===== src/rtl/alu_sched.sv =====
// Round-robin scheduler sharing one registered ALU between two requesters.
// One operation in flight at a time; the result is returned tagged with the requester id.
module alu_sched #(
    parameter int PART_LEN = 8,
    parameter int LAT      = 1
) (
    input  logic                    clk,
    input  logic                    rstn,
    input  logic [1:0]              req_valid,
    output logic [1:0]              req_ready,
    input  logic [1:0]              req_op0,
    input  logic [1:0]              req_op1,
    input  logic [2*PART_LEN-1:0]   req_a0,
    input  logic [2*PART_LEN-1:0]   req_b0,
    input  logic [2*PART_LEN-1:0]   req_a1,
    input  logic [2*PART_LEN-1:0]   req_b1,
    output logic                    resp_valid,
    input  logic                    resp_ready,
    output logic                    resp_id,
    output logic [2*PART_LEN-1:0]   resp_data,
    output logic [2*PART_LEN-1:0]   alu_a,
    output logic [2*PART_LEN-1:0]   alu_b,
    output logic [1:0]              alu_ctrl,
    input  logic [2*PART_LEN-1:0]   alu_res,
    output logic                    busy,
    output logic [15:0]             ops_done
);

    localparam int CNT_W = (LAT > 1) ? $clog2(LAT) : 1;
    localparam logic [CNT_W-1:0] CNT_LOAD = CNT_W'(LAT - 1);

    typedef enum logic [1:0] {
        IDLE = 2'd0,
        EXEC = 2'd1,
        CAPT = 2'd2,
        RESP = 2'd3
    } state_t;

    state_t           state;
    logic [CNT_W-1:0] cnt;
    logic             last_grant;
    logic             grant_id;
    logic             any_req;

    // On a tie the requester that was not served last wins.
    always_comb begin
        grant_id = 1'b0;
        case (req_valid)
            2'b10:   grant_id = 1'b1;
            2'b11:   grant_id = ~last_grant;
            default: grant_id = 1'b0;
        endcase
    end

    assign any_req   = |req_valid;
    assign req_ready = (state == IDLE && any_req) ? (grant_id ? 2'b10 : 2'b01) : 2'b00;
    assign busy      = (state != IDLE);

    always_ff @(posedge clk or negedge rstn) begin
        if (!rstn) begin
            state      <= IDLE;
            cnt        <= '0;
            last_grant <= 1'b1;
            resp_valid <= 1'b0;
            resp_id    <= 1'b0;
            resp_data  <= '0;
            alu_a      <= '0;
            alu_b      <= '0;
            alu_ctrl   <= '0;
            ops_done   <= '0;
        end else begin
            case (state)
                IDLE: begin
                    if (any_req) begin
                        alu_a      <= grant_id ? req_a1  : req_a0;
                        alu_b      <= grant_id ? req_b1  : req_b0;
                        alu_ctrl   <= grant_id ? req_op1 : req_op0;
                        resp_id    <= grant_id;
                        last_grant <= grant_id;
                        cnt        <= CNT_LOAD;
                        state      <= EXEC;
                    end
                end
                // ALU inputs held stable for exactly LAT cycles.
                EXEC: begin
                    if (cnt == '0) begin
                        state <= CAPT;
                    end else begin
                        cnt <= cnt - CNT_W'(1);
                    end
                end
                CAPT: begin
                    resp_data  <= alu_res;
                    resp_valid <= 1'b1;
                    state      <= RESP;
                end
                RESP: begin
                    if (resp_ready) begin
                        resp_valid <= 1'b0;
                        ops_done   <= ops_done + 16'd1;
                        state      <= IDLE;
                    end
                end
                default: state <= IDLE;
            endcase
        end
    end

endmodule


===== config.mk =====
export PLATFORM = asap7
export DESIGN_NAME = alu_sched
export DESIGN_NICKNAME = d
export VERILOG_FILES = /design/src/rtl/alu_sched.sv
export SDC_FILE = /design/constraint.sdc
export NUM_CORES = 1
export LEC_CHECK = 0
export ABC_AREA = 1
export BUFFER_PORTS_ARGS = -buffer_cell BUFx2_ASAP7_75t_R
export CORE_ASPECT_RATIO = 0.75
export CORE_MARGIN = 1
export CORE_UTILIZATION = 24
export CORNER = BC
export CTS_CLUSTER_DIAMETER = 20
export DETAILED_ROUTE_END_ITERATION = 8
export GPL_ROUTABILITY_DRIVEN = 0
export SYNTH_ARGS = -nofsm -noshare
export SYNTH_HDL_FRONTEND = slang
export SYNTH_SLANG_ARGS = --single-unit

===== constraint.sdc =====
# times in ps, capacitances in fF
create_clock -name clk -period 270 [get_ports clk]
set_input_delay 13.5 -clock clk [delete_from_list [all_inputs] [get_ports clk]]
set_output_delay 13.5 -clock clk [all_outputs]
set_load 1 [all_outputs]

* Word-level counts from Yosys, hierarchy flattened *
Index checks and enable logic that the tools add are counted.
Widths: inputs -> output; s select.

word-level totals
  register bits after elaboration = 72
  bits in latches = 0
  memory bits (writable) = 0
  bits in read-only memories = 0
  output and inout bits = 71
  memories = 0

cells by class
  add/sub/neg operators = 2
  multiply operators = 0
  div/mod/pow operators = 0
  $lt $le $gt $ge = 0
  eq/ne operators = 8
  shift operators = 0
  multiplexer cells = 15
  bitwise logic cells = 1
  reductions and logical operators = 11

operators with widths
  cell                   number
  $mux 16                2
  $add 16x1->16 const B  1
  $mux 2                 6
  $eq 2x2->1 const B     4
  $pmux 2 s4             1
  $reduce_and 2->1       4
  $ne 2x2->1 const B     3
  $pmux 1 s2             3
  $reduce_bool 2->1      3
  $mux 1                 3
  $reduce_and 3->1       1
  $eq 2x1->1 const B     1
  $logic_not 2->1        1
  $reduce_or 2->1        1
  $logic_and 1x1->1      1
  $not 1->1              1
  $sub 1x1->1 const B    1

* Depth between registers and ports, before layout *
Gate-level depths: netlist (run 1).

  word-level depth = 4
  depth in mapped cells = 8
  gate-level depth less buffers = 7

* Worst setup path after synthesis (run 1) *
OpenSTA, ideal clock, no wires.

  path type = reg-to-reg
  from = register state[0]
  to = register ops_done[6]
  library setup time = 14.9 ps
  arrival = 163.4 ps
  slack = 91.7 ps
  cell stages (with the launch flop) = 7
  clock period less this slack = 178.3 ps
  path through = DFFASRHQNx1 -> NOR3x1 -> NAND2x1 -> NOR2x1 -> NAND2x1 -> INVx1 -> NOR2x1

between the ends
  cells in the longest elaborated chain, start to end = 2

ends and longest elaborated chain
  item                        line  source
  start, declared             39    state_t state;
  start signal, assigned      61    state <= IDLE;
  start signal, assigned      81    state <= EXEC;
  start signal, assigned      87    state <= CAPT;
  $eq 2x2->1                  72    case (state)
  $reduce_and 2->1 (no line)  --
  end signal, assigned        100   ops_done <= ops_done + 16'd1;
  end, declared               26    output logic [15:0] ops_done

Every way passes these cells.
A chain may end at the register's enable or synchronous reset.

* Worst setup path in the final report (run 1) *
  from = register state[1]
  to = register alu_b[11]

between the ends
  cells in the longest elaborated chain, start to end = 2

ends and longest elaborated chain
  item                        line  source
  $logic_not 2->1             72
  $reduce_and 2->1 (no line)  --
  end signal, assigned        76    alu_b <= grant_id ? req_b1 : req_b0;
  end, declared               22    output logic [2*PART_LEN-1:0] alu_b,

Every way passes these cells.

==> impl_results.md, run 1 <==
- Maximum clock frequency: 3970 MHz
- Num ports: 160
- R2R depth: 5
- I/O Buffers: 159
- DR iter-0 viols: 71
- Post-CTS setup buffers: 0
- Share of the core filled with cells: 0.394
- Leakage: approximately 43 nW
- Final ANT Viol Nets: 0
- Critical R2R Launch: state[1]$_DFFE_PN0P_
- Max-Cap Viols: 0
- Routed M4 length: 124 µm
- Initial Utilization: 0.245
- Layout Nets: 914
- Yosys warning count: 1
- Worst hold path depth: 5
- Clock latency on the worst-skew pair: 46 ps
- Area delta synth->final: 60.8%
- Slew HR: 0.693
- DP Wirelength: roughly 1.0 mm
- Hold Path Origin: req_a0[14]
- Reg2reg setup slack: 18 ps
- Cell count after placement: 705
- Status: completed
- Reg2reg end: alu_b[11]$_DFFE_PN0P_
- CP startpoint kind: flip-flop
- First-pass GRT wire length: around 2.2 mm
- Drt pass-1 iters: 4
- Library cells used by synthesis: 22
- # H-tree levels: 3
- Share of cells above drive strength 1: 0.485
- Post-layout min period: 252 ps
- Vias in the first global route: approximately 4700
- Fin cells: between 900 and 1000
- GRT Overall Usage: 0.0598
- Clock root cell: BUFx4
- DRC Markers: 0
- Hold endpoint: alu_a[14]$_DFFE_PN0P_
- Number of antenna repair diodes: 0
- Clk pin slew, worst setup/hold paths: 16 ps
- Wire per inst: approximately 1.6 µm
- Hold WC Path Type: primary input to flip-flop
- Die height: 15.2 µm
- Core area: 227 µm²
- Detailed Route WL: 1.51 mm
- FILL cells: 1108
- FF+latch count, synth: 71
- GRT Residual Overflow: 0
- Worst hold margin: 3.18 ps
- M3 wire length: just over 700 µm
- RSZ-0062 raised after global routing: false
- Final Setup Violations: 0
- Critical Path RT: between 300 and 400 ps
- Mapped Area: around 56 µm²
- Clk_skew: 2.62 ps
- CTS tree: done
- Worst EP arrival: ~290 ps
- Mean Syn Cell Area: 0.142 µm²
- Register area share after synthesis: 0.484
- Vias per Instance: between 5 and 6
- Peak supply drop: 3.84 mV
- TritonCTS Buffers: 9
- Longest Clk Path Bufs: 2
- Die X-Extent: just under 20 µm
- Final hold vios: 0
- Wl on M2: about 570 µm
- Crit Path Class: flip-flop to flip-flop
- Crit-path max FO: 40
- Clock tree sinks: just over 70
- Total number of vias: 5119
- PwrDens: 24300 nW/µm²
- Placement Rows: between 40 and 50
- Tcrit/Tclk final: 0.934
- Slew Limit Fails: 0
- Critical Path End Type: flip-flop
- Mapped Cells: 391
- Die area: a little under 300 µm²
- Largest net degree at the start of global routing: ~40
- Worst-Margin Slew: 98.2 ps
- Fin Setup TNS: 0 ps
## stage by stage
stage / setup WS (ps) / power [mW] / instance area, µm²
after floorplan: 91.7 / 1.37 / 58.6
after global placement: 67.0 / 1.67 / 72.7
after detailed placement: 67.1 / 1.67 / 72.7
after CTS: 17.7 / 2.14 / 85.0
after global routing: 9.28 / 2.26 / 89.4
final: 17.9 / 2.18 / 89.4
## state kept, by name, indices dropped and copies added, names as in the netlist
register,count
alu_a,16
alu_b,16
ops_done,16
resp_data,16
alu_ctrl,2
state,2
last_grant,1
resp_id,1
resp_valid,1
## power breakdown
group / switching (mW) / internal (mW) / leakage [nW] / total, mW
clock network: 0.135 / 0.154 / 1.37 / 0.289
logic: 0.513 / 0.596 / 33.7 / 1.11
registers: 0.142 / 0.636 / 8.24 / 0.778
## routing by layer
metal / GRT usage / up-vias / part of all wire
M7: 0 / - / 0
M6: 0 / 0 / 0
M5: 0.0273 / 0 / 0.065
M4: 0.0246 / 112 / 0.082
M3: 0.114 / 283 / 0.47
M2: 0.128 / 2718 / 0.38
M1: - / 2006 / -
## worst max-delay path, stage by stage (launching register included)
cell and delay, ps:
DFFASRHQNx1 62, NAND2x2 24, NOR2x2 35, BUFx24 37
OAI22x1 25, BUFx2 18
## kinds of logic after synthesis
family | synth area share
buffers and inverters | 0.0910
other | 0.000787
XOR/XNOR | 0.0202
flip-flops | 0.484
AND/OR/NAND/NOR | 0.205
AO/OA/AOI/OAI | 0.199
## synth_stat cells
library cell / n / share of area
INVx1: 81 / 0.064
DFFASRHQNx1: 71 / 0.48
NOR2x1: 69 / 0.11
NAND2x1: 32 / 0.050
OAI21x1: 29 / 0.061
OAI22x1: 26 / 0.068
AO21x1: 20 / 0.031
BUFx2: 12 / 0.016
AOI22x1: 9 / 0.024
XOR2x2: 7 / 0.020
AOI21x1: 6 / 0.013
NOR3x1: 6 / 0.017
AND2x2: 4 / 0.0063
BUFx3: 4 / 0.0063
NAND3x1: 4 / 0.012
INVx2: 3 / 0.0031
AND3x1: 2 / 0.0031
NAND2x2: 2 / 0.0052
BUFx4f: 1 / 0.0021
NOR2x2: 1 / 0.0026
OA21x2: 1 / 0.0018
TIEHIx1: 1 / 0.00079
## layout by cell type (no fill, tap or decap), types with 2 or more instances in the layout
cell	instances
AND2x2	4
AND3x1	2
AO21x1	20
AOI21x1	6
AOI22x1	9
BUFx2	364
BUFx3	2
BUFx4	9
BUFx6f	3
BUFx8	3
DFFASRHQNx1	71
INVx1	81
INVx2	3
NAND2x1	32
NAND2x2	2
NAND3x1	4
NOR2x1	69
NOR3x1	6
OAI21x1	29
OAI22x1	26
TIEHIx1	71
XOR2x2	7
## area by class of cell
type | instances | area (µm²) | area share
tie cells | 71 | 3.11 | 0.0348
flip-flops and latches | 71 | 26.9 | 0.301
inverters | 84 | 3.72 | 0.0416
well taps | 96 | 2.80 | 0.0313
repair buffers | 370 | 27.6 | 0.309
multi-input cells | 218 | 23.6 | 0.264
clock buffers | 13 | 1.68 | 0.0188
## what timing repair did
item | 4_1_cts | 5_1_grt
endpoints found under the hold margin | 67 | 46
gates resized for setup | 0 | 0
hold buffers | 145 | 60
## how the worst max path moves through the flow
stage                              start                 endpoint  slack (ps)  cells past startpoint
global route        state[1]$_DFFE_PN0P_             req_ready[0]           9                      4
detailed placement  state[1]$_DFFE_PN0P_     alu_b[8]$_DFFE_PN0P_          67                      4
CTS                 state[1]$_DFFE_PN0P_             req_ready[0]          18                      4
global placement    state[1]$_DFFE_PN0P_     alu_b[6]$_DFFE_PN0P_          67                      4
floorplan           state[0]$_DFFE_PN0P_  ops_done[6]$_DFFE_PN0P_          92                      6
finish              state[1]$_DFFE_PN0P_    alu_b[11]$_DFFE_PN0P_          18                      5
Note: power is estimated with default switching activity, not from simulation.
==> inputs of run 2 (changes only) <==
Settings changed: CORE_ASPECT_RATIO 0.75 to not set.
==> impl_results.md, run 2 (same netlist as run 1, synthesis figures left out) <==
- Crit-path max FO: 18 (-55%)
- Design area: 90.9 µm² (+1.7%)
- DR iter-0 viols: 59 (-17%)
- Final ANT Viol Nets: 0 (unchanged)
- Die height: 17.2 µm (+13%)
- Int Pwr: 1.41 mW (+1.5%)
- CTS Hold Bufs: 149 (+2.8%)
- Worst EP arrival: 242 ps (-43 ps)
- Worst Setup SP: state[1]$_DFFE_PN0P_
- Clock share of power: 0.133 (about the same)
- PwrDens: 24300 nW/µm² (-0.37%)
- Fin cells: 958 (+3.8%)
- Slew Limit Fails: 0 (unchanged)
- Gates resized, CTS repair: 0 (unchanged)
- GRT Residual Overflow: 0 (unchanged)
- Gate power share: 0.516 (+0.007)
- Sequential share of power: 0.352 (-0.006)
- Drt pass-1 iters: 4 (unchanged)
- Share of cells above drive strength 1: 0.496 (+0.0116)
- CTS tree: done
- Clk pin slew, worst setup/hold paths: 18 ps (+2 ps)
- Post-layout min period: 256 ps (+3.62 ps)
- Cell count after placement: 722 (+2.4%)
- Critical R2R Launch: state[1]$_DFFE_PN0P_
- DP Wirelength: 1.01 mm (about the same)
- CP endpoint: req_ready[0]
- Commonest non-fill, non-tap cells in the layout: BUFx2, INVx1, DFFASRHQNx1, TIEHIx1, NOR2x1
- # H-tree levels: 3 (unchanged)
- Core area: 229 µm² (+1.2%)
- DRC Markers: 0 (unchanged)
- Max-Cap Viols: 0 (unchanged)
- Die area: 296 µm² (-0.21%)
- Number of antenna repair diodes: 0 (unchanged)
- Num ports: 160 (unchanged)
- Vias in the first global route: 4747 (+0.96%)
- Placement Rows: 56 (+17%)
- Reg2reg setup slack: 29 ps (+11 ps)
- Largest net degree at the start of global routing: 35 (-15%)
- Register area: 26.9 µm² (unchanged)
- Detailed Route WL: 1.49 mm (-1.7%)
- Leakage: 43.8 nW (+1.2%)
- FILL cells: 1103 (-0.45%)
- RSZ-0062 raised after global routing: false
- Status: completed
- Wire per inst: 1.55 µm (-5.2%)
- Vias per Instance: 5.32 (-4.0%)
- Reg2reg end: alu_a[10]$_DFFE_PN0P_
- Post-CTS setup buffers: 0 (unchanged)
- TritonCTS Buffers: 9 (unchanged)
- Slew HR: 0.664 (-0.0288)
- I/O Buffers: 159 (unchanged)
- Layout Nets: 930 (+1.8%)
- Final hold vios: 0 (unchanged)
- Area of the multi-input gates: 23.6 µm² (unchanged)
- Switching share of power: 0.362 (-0.000913)
- Critical Path RT: 257 ps (-47 ps)
- Clk_skew: 3.18 ps (+0.559 ps)
- CP startpoint kind: flip-flop
- Hold WC Path Type: primary input to async pin
- Area delta synth->final: 63.5%
- GRT Overall Usage: 0.0583 (-0.00144)
- Cell Area, Placed: 73.1 µm² (+0.44%)
- Share of the core filled with cells: 0.396 (+0.00207)
- Initial Utilization: 0.242 (-0.00287)
- Clock tree sinks: 71 (unchanged)
- Die X-Extent: 17.2 µm (-12%)
- Commonest non-fill, non-tap cell in the layout: BUFx2
- Worst-Margin Slew: 107 ps (+9.20 ps)
- Longest Clk Path Bufs: 2 (unchanged)
- R2R depth: 7 (+2)
- Clock root cell: BUFx4
- Switching power: 0.798 mW (+1.1%)
- Final Setup Violations: 0 (unchanged)
- Peak supply drop: 5.19 mV (+35%)
- Clock latency on the worst-skew pair: 47 ps (about the same)
- Tcrit/Tclk final: 0.947 (+0.0134)
- Fin Setup TNS: 0 ps (unchanged)
- Total number of vias: 5098 (-0.41%)
- Crit Path Class: flip-flop to output port
- Critical Path End Type: output port
- First-pass GRT wire length: 2.25 mm (+0.40%)
- Maximum clock frequency: 3910 MHz (-1.4%)
==> run 2: power groups by stage <==
| stage | clock, mW | sequential, mW | combinational [mW] |
|---|---|---|---|
| finish | 0.293 | 0.775 | 1.14 |
| CTS | 0.302 | 0.776 | 1.09 |
| global placement | 0 | 0.785 | 0.880 |
| floorplan | 0 | 0.759 | 0.616 |
| detailed placement | 0 | 0.784 | 0.883 |
| global route | 0.313 | 0.786 | 1.20 |
==> run 2: stage by stage <==
stage | power [mW] | hold slack (ps) | setup WS, ps
detailed placement | 1.67 | 26.4 | 59.6
finish | 2.20 | 2.75 | 14.3
global placement | 1.66 | 26.2 | 61.0
global route | 2.30 | 0.331 | 2.72
floorplan | 1.37 | -12.3 | 91.7
CTS | 2.16 | -23.1 | 12.3
==> run 2: metal layers <==
metal,up-vias,global-route usage,wire length [µm]
M5,2,0.0199,71
M3,294,0.110,708
M2,2660,0.129,560
M4,101,0.0286,147
M7,-,0,0
M6,0,0,0
M1,2041,-,-
==> run 2: worst min-delay path by stage <==
stage | from | to | slack [ps] | cells after the start
after floorplan | rstn | last_grant$_DFFE_PN1P_ | -12 | 0
after global placement | req_a1[9] | alu_a[9]$_DFFE_PN0P_ | 26 | 3
after detailed placement | req_a1[13] | alu_a[13]$_DFFE_PN0P_ | 26 | 3
after CTS | alu_res[7] | resp_data[7]$_DFFE_PN0P_ | -23 | 2
after global routing | req_a0[3] | alu_a[3]$_DFFE_PN0P_ | 0.3 | 5
final | rstn | ops_done[9]$_DFFE_PN0P_ | 3 | 3
==> run 2: area by class of cell <==
| cell class | count | share of cell area |
|---|---|---|
| Clock inverter | 2 | 0.00160 |
| Timing Repair Buffer | 386 | 0.314 |
| Tap cell | 112 | 0.0359 |
| Multi-Input combinational cell | 218 | 0.259 |
| Clock buffer | 14 | 0.0181 |
| Sequential cell | 71 | 0.296 |
| Inverter | 84 | 0.0409 |
| Tie cell | 71 | 0.0342 |
==> run 2: critical path, cell delays in order (launching register included) <==
cell         delay [ps]
DFFASRHQNx1          62
NAND2x2              24
NOR2x2               39
AND2x2               43
BUFx2                22
==> inputs of run 3 (changes only) <==
Settings changed: BUFFER_PORTS_ARGS -buffer_cell BUFx2_ASAP7_75t_R to not set, CAP_MARGIN set to 30, DONT_BUFFER_PORTS set to 1.
==> impl_results.md, run 3 (same netlist as run 1, synthesis figures left out) <==
- Cell count after placement: 562 (-22%)
- PwrDens: 26700 nW/µm² (+10%)
- GRT Overall Usage: 0.0559 (-0.00247)
- Worst-Margin Slew: 128 ps (+20.7 ps)
- GRT Residual Overflow: 0 (unchanged)
- Initial Utilization: 0.242 (unchanged)
- Final Setup Violations: 0 (unchanged)
- Sequential share of power: 0.354 (+0.002)
- DR iter-0 viols: 66 (+12%)
- First-pass GRT wire length: 2.13 mm (-5.5%)
- Clock share of power: 0.147 (+0.014)
- # H-tree levels: 3 (unchanged)
- Vias in the first global route: 4130 (-13%)
- Switching power: 0.802 mW (+0.48%)
- Clk pin slew, worst setup/hold paths: 17 ps (about the same)
- Tcrit/Tclk final: 0.896 (-0.0511)
- I/O Buffers: 0 (-100%)
- Wire per inst: 1.77 µm (+14%)
- Clock latency on the worst-skew pair: 48 ps (about the same)
- Slew Limit Fails: 0 (unchanged)
- R2R depth: 8 (+1)
- Design area: 82.5 µm² (-9.2%)
- RSZ-0062 raised after global routing: false
- Commonest non-fill, non-tap cells in the layout: BUFx2, INVx1, DFFASRHQNx1, TIEHIx1, NOR2x1
- Critical Path RT: 257 ps (about the same)
- Int Pwr: 1.40 mW (-0.14%)
- Post-layout min period: 242 ps (-13.8 ps)
- Final ANT Viol Nets: 0 (unchanged)
- Clk_skew: 2.98 ps (-0.200 ps)
- Peak supply drop: 4.98 mV (-4.1%)
- Status: finished, violations left
- Cell Area, Placed: 61.1 µm² (-16%)
- Number of antenna repair diodes: 0 (unchanged)
- Failing checks: negative hold slack
- Worst hold margin: -15.1 ps (-17.9 ps)
- Critical Path End Type: output port
- Core area: 229 µm² (unchanged)
- Die X-Extent: 17.2 µm (unchanged)
- DP Wirelength: 960 µm (-4.6%)
- Critical R2R Launch: state[1]$_DFFE_PN0P_
- Switching share of power: 0.363 (+0.00142)
- Die height: 17.2 µm (unchanged)
- Gate power share: 0.500 (-0.016)
- Reg2reg setup slack: 37 ps (+8 ps)
- Worst EP arrival: 228 ps (-14 ps)
- Longest Clk Path Bufs: 2 (unchanged)
- Slew HR: 0.599 (-0.0648)
- Crit-path max FO: 12 (-6)
- Commonest non-fill, non-tap cell in the layout: BUFx2
- Die area: 296 µm² (unchanged)
- Drt pass-1 iters: 4 (unchanged)
- Fin cells: 837 (-13%)
- Clock tree sinks: 71 (unchanged)
- Detailed Route WL: 1.48 mm (-0.54%)
- Layout Nets: 809 (-13%)
- Share of the core filled with cells: 0.360 (-0.0364)
- CTS tree: done
- Worst Setup SP: state[1]$_DFFE_PN0P_
- Placement Rows: 56 (unchanged)
- CP startpoint kind: flip-flop
- TritonCTS Buffers: 9 (unchanged)
- DRC Markers: 0 (unchanged)
- Num ports: 160 (unchanged)
- Share of cells above drive strength 1: 0.412 (-0.0840)
- Hold WC Path Type: primary input to flip-flop
- Reg2reg end: alu_a[9]$_DFFE_PN0P_
- Clock root cell: BUFx4
- Vias per Instance: 5.55 (+4.4%)
- Largest net degree at the start of global routing: 72 (+110%)
- Final hold vios: 7 (+7)
- Crit Path Class: flip-flop to output port
- Fin Setup TNS: 0 ps (unchanged)
- Maximum clock frequency: 4130 MHz (+5.7%)
- Leakage: 40.3 nW (-8.0%)
- Total number of vias: 4649 (-8.8%)
- Max-Cap Viols: 0 (unchanged)
- Area delta synth->final: 48.5%
- CP endpoint: req_ready[0]
-- run 3: power groups by stage --
stage	combinational, mW	sequential (mW)	clock (mW)
finish	1.10	0.780	0.324
global route	1.16	0.789	0.343
CTS	0.883	0.779	0.331
detailed placement	0.662	0.787	0
global placement	0.653	0.782	0
floorplan	0.616	0.759	0
-- run 3: worst max-delay path, stage by stage, from the launching register on --
cell and delay [ps]:
DFFASRHQNx1 62, NAND2x2 26, NOR2x2 29, AND2x2 39, BUFx3 20
-- run 3: area by class of cell --
class | instances | area, µm²
Fill cell | 989 | 147
Sequential cell | 71 | 26.9
Multi-Input combinational cell | 218 | 23.6
Timing Repair Buffer | 265 | 20.0
Inverter | 84 | 3.72
Tap cell | 112 | 3.27
Tie cell | 71 | 3.11
Clock buffer | 15 | 1.94
Clock inverter | 1 | 0.0729
-- run 3: worst min-delay path by stage --
stage / from / endpoint / slack (ps) / depth (start not counted)
5_1_grt: req_valid[1] / state[0]$_DFFE_PN0P_ / -18 / 3
3_5_place_dp: rstn / ops_done[5]$_DFFE_PN0P_ / 3 / 0
4_1_cts: req_b1[2] / alu_b[2]$_DFFE_PN0P_ / -35 / 2
3_3_place_gp: rstn / alu_a[3]$_DFFE_PN0P_ / 4 / 0
6_report: req_valid[1] / state[0]$_DFFE_PN0P_ / -15 / 3
2_1_floorplan: rstn / last_grant$_DFFE_PN1P_ / -12 / 0
-- run 3: per-stage QoR --
stage | hold WS (ps) | power, mW | worst slack (ps)
after floorplan | -12.3 | 1.37 | 91.7
after global placement | 4.50 | 1.44 | 78.0
after detailed placement | 3.43 | 1.45 | 73.8
after CTS | -35.1 | 1.99 | 24.6
after global routing | -17.8 | 2.29 | 16.4
final | -15.1 | 2.21 | 28.1
-- run 3: timing repair --
item | 4_1_cts | 5_1_grt
gates resized for setup | 0 | 0
setup buffers | 0 | 0
hold buffers | 117 | 140
endpoints found under the hold margin | 132 | 79
endpoints found under the setup margin | 0 | 0
-- run 3: routing by layer --
metal  global-route usage  wire [µm]  up-vias
M1                      -          -     1799
M2                  0.109        505     2445
M3                  0.114        755      308
M4                 0.0292        142       97
M5                 0.0214         75        0
M6                      0          0        0
M7                      0          0        -
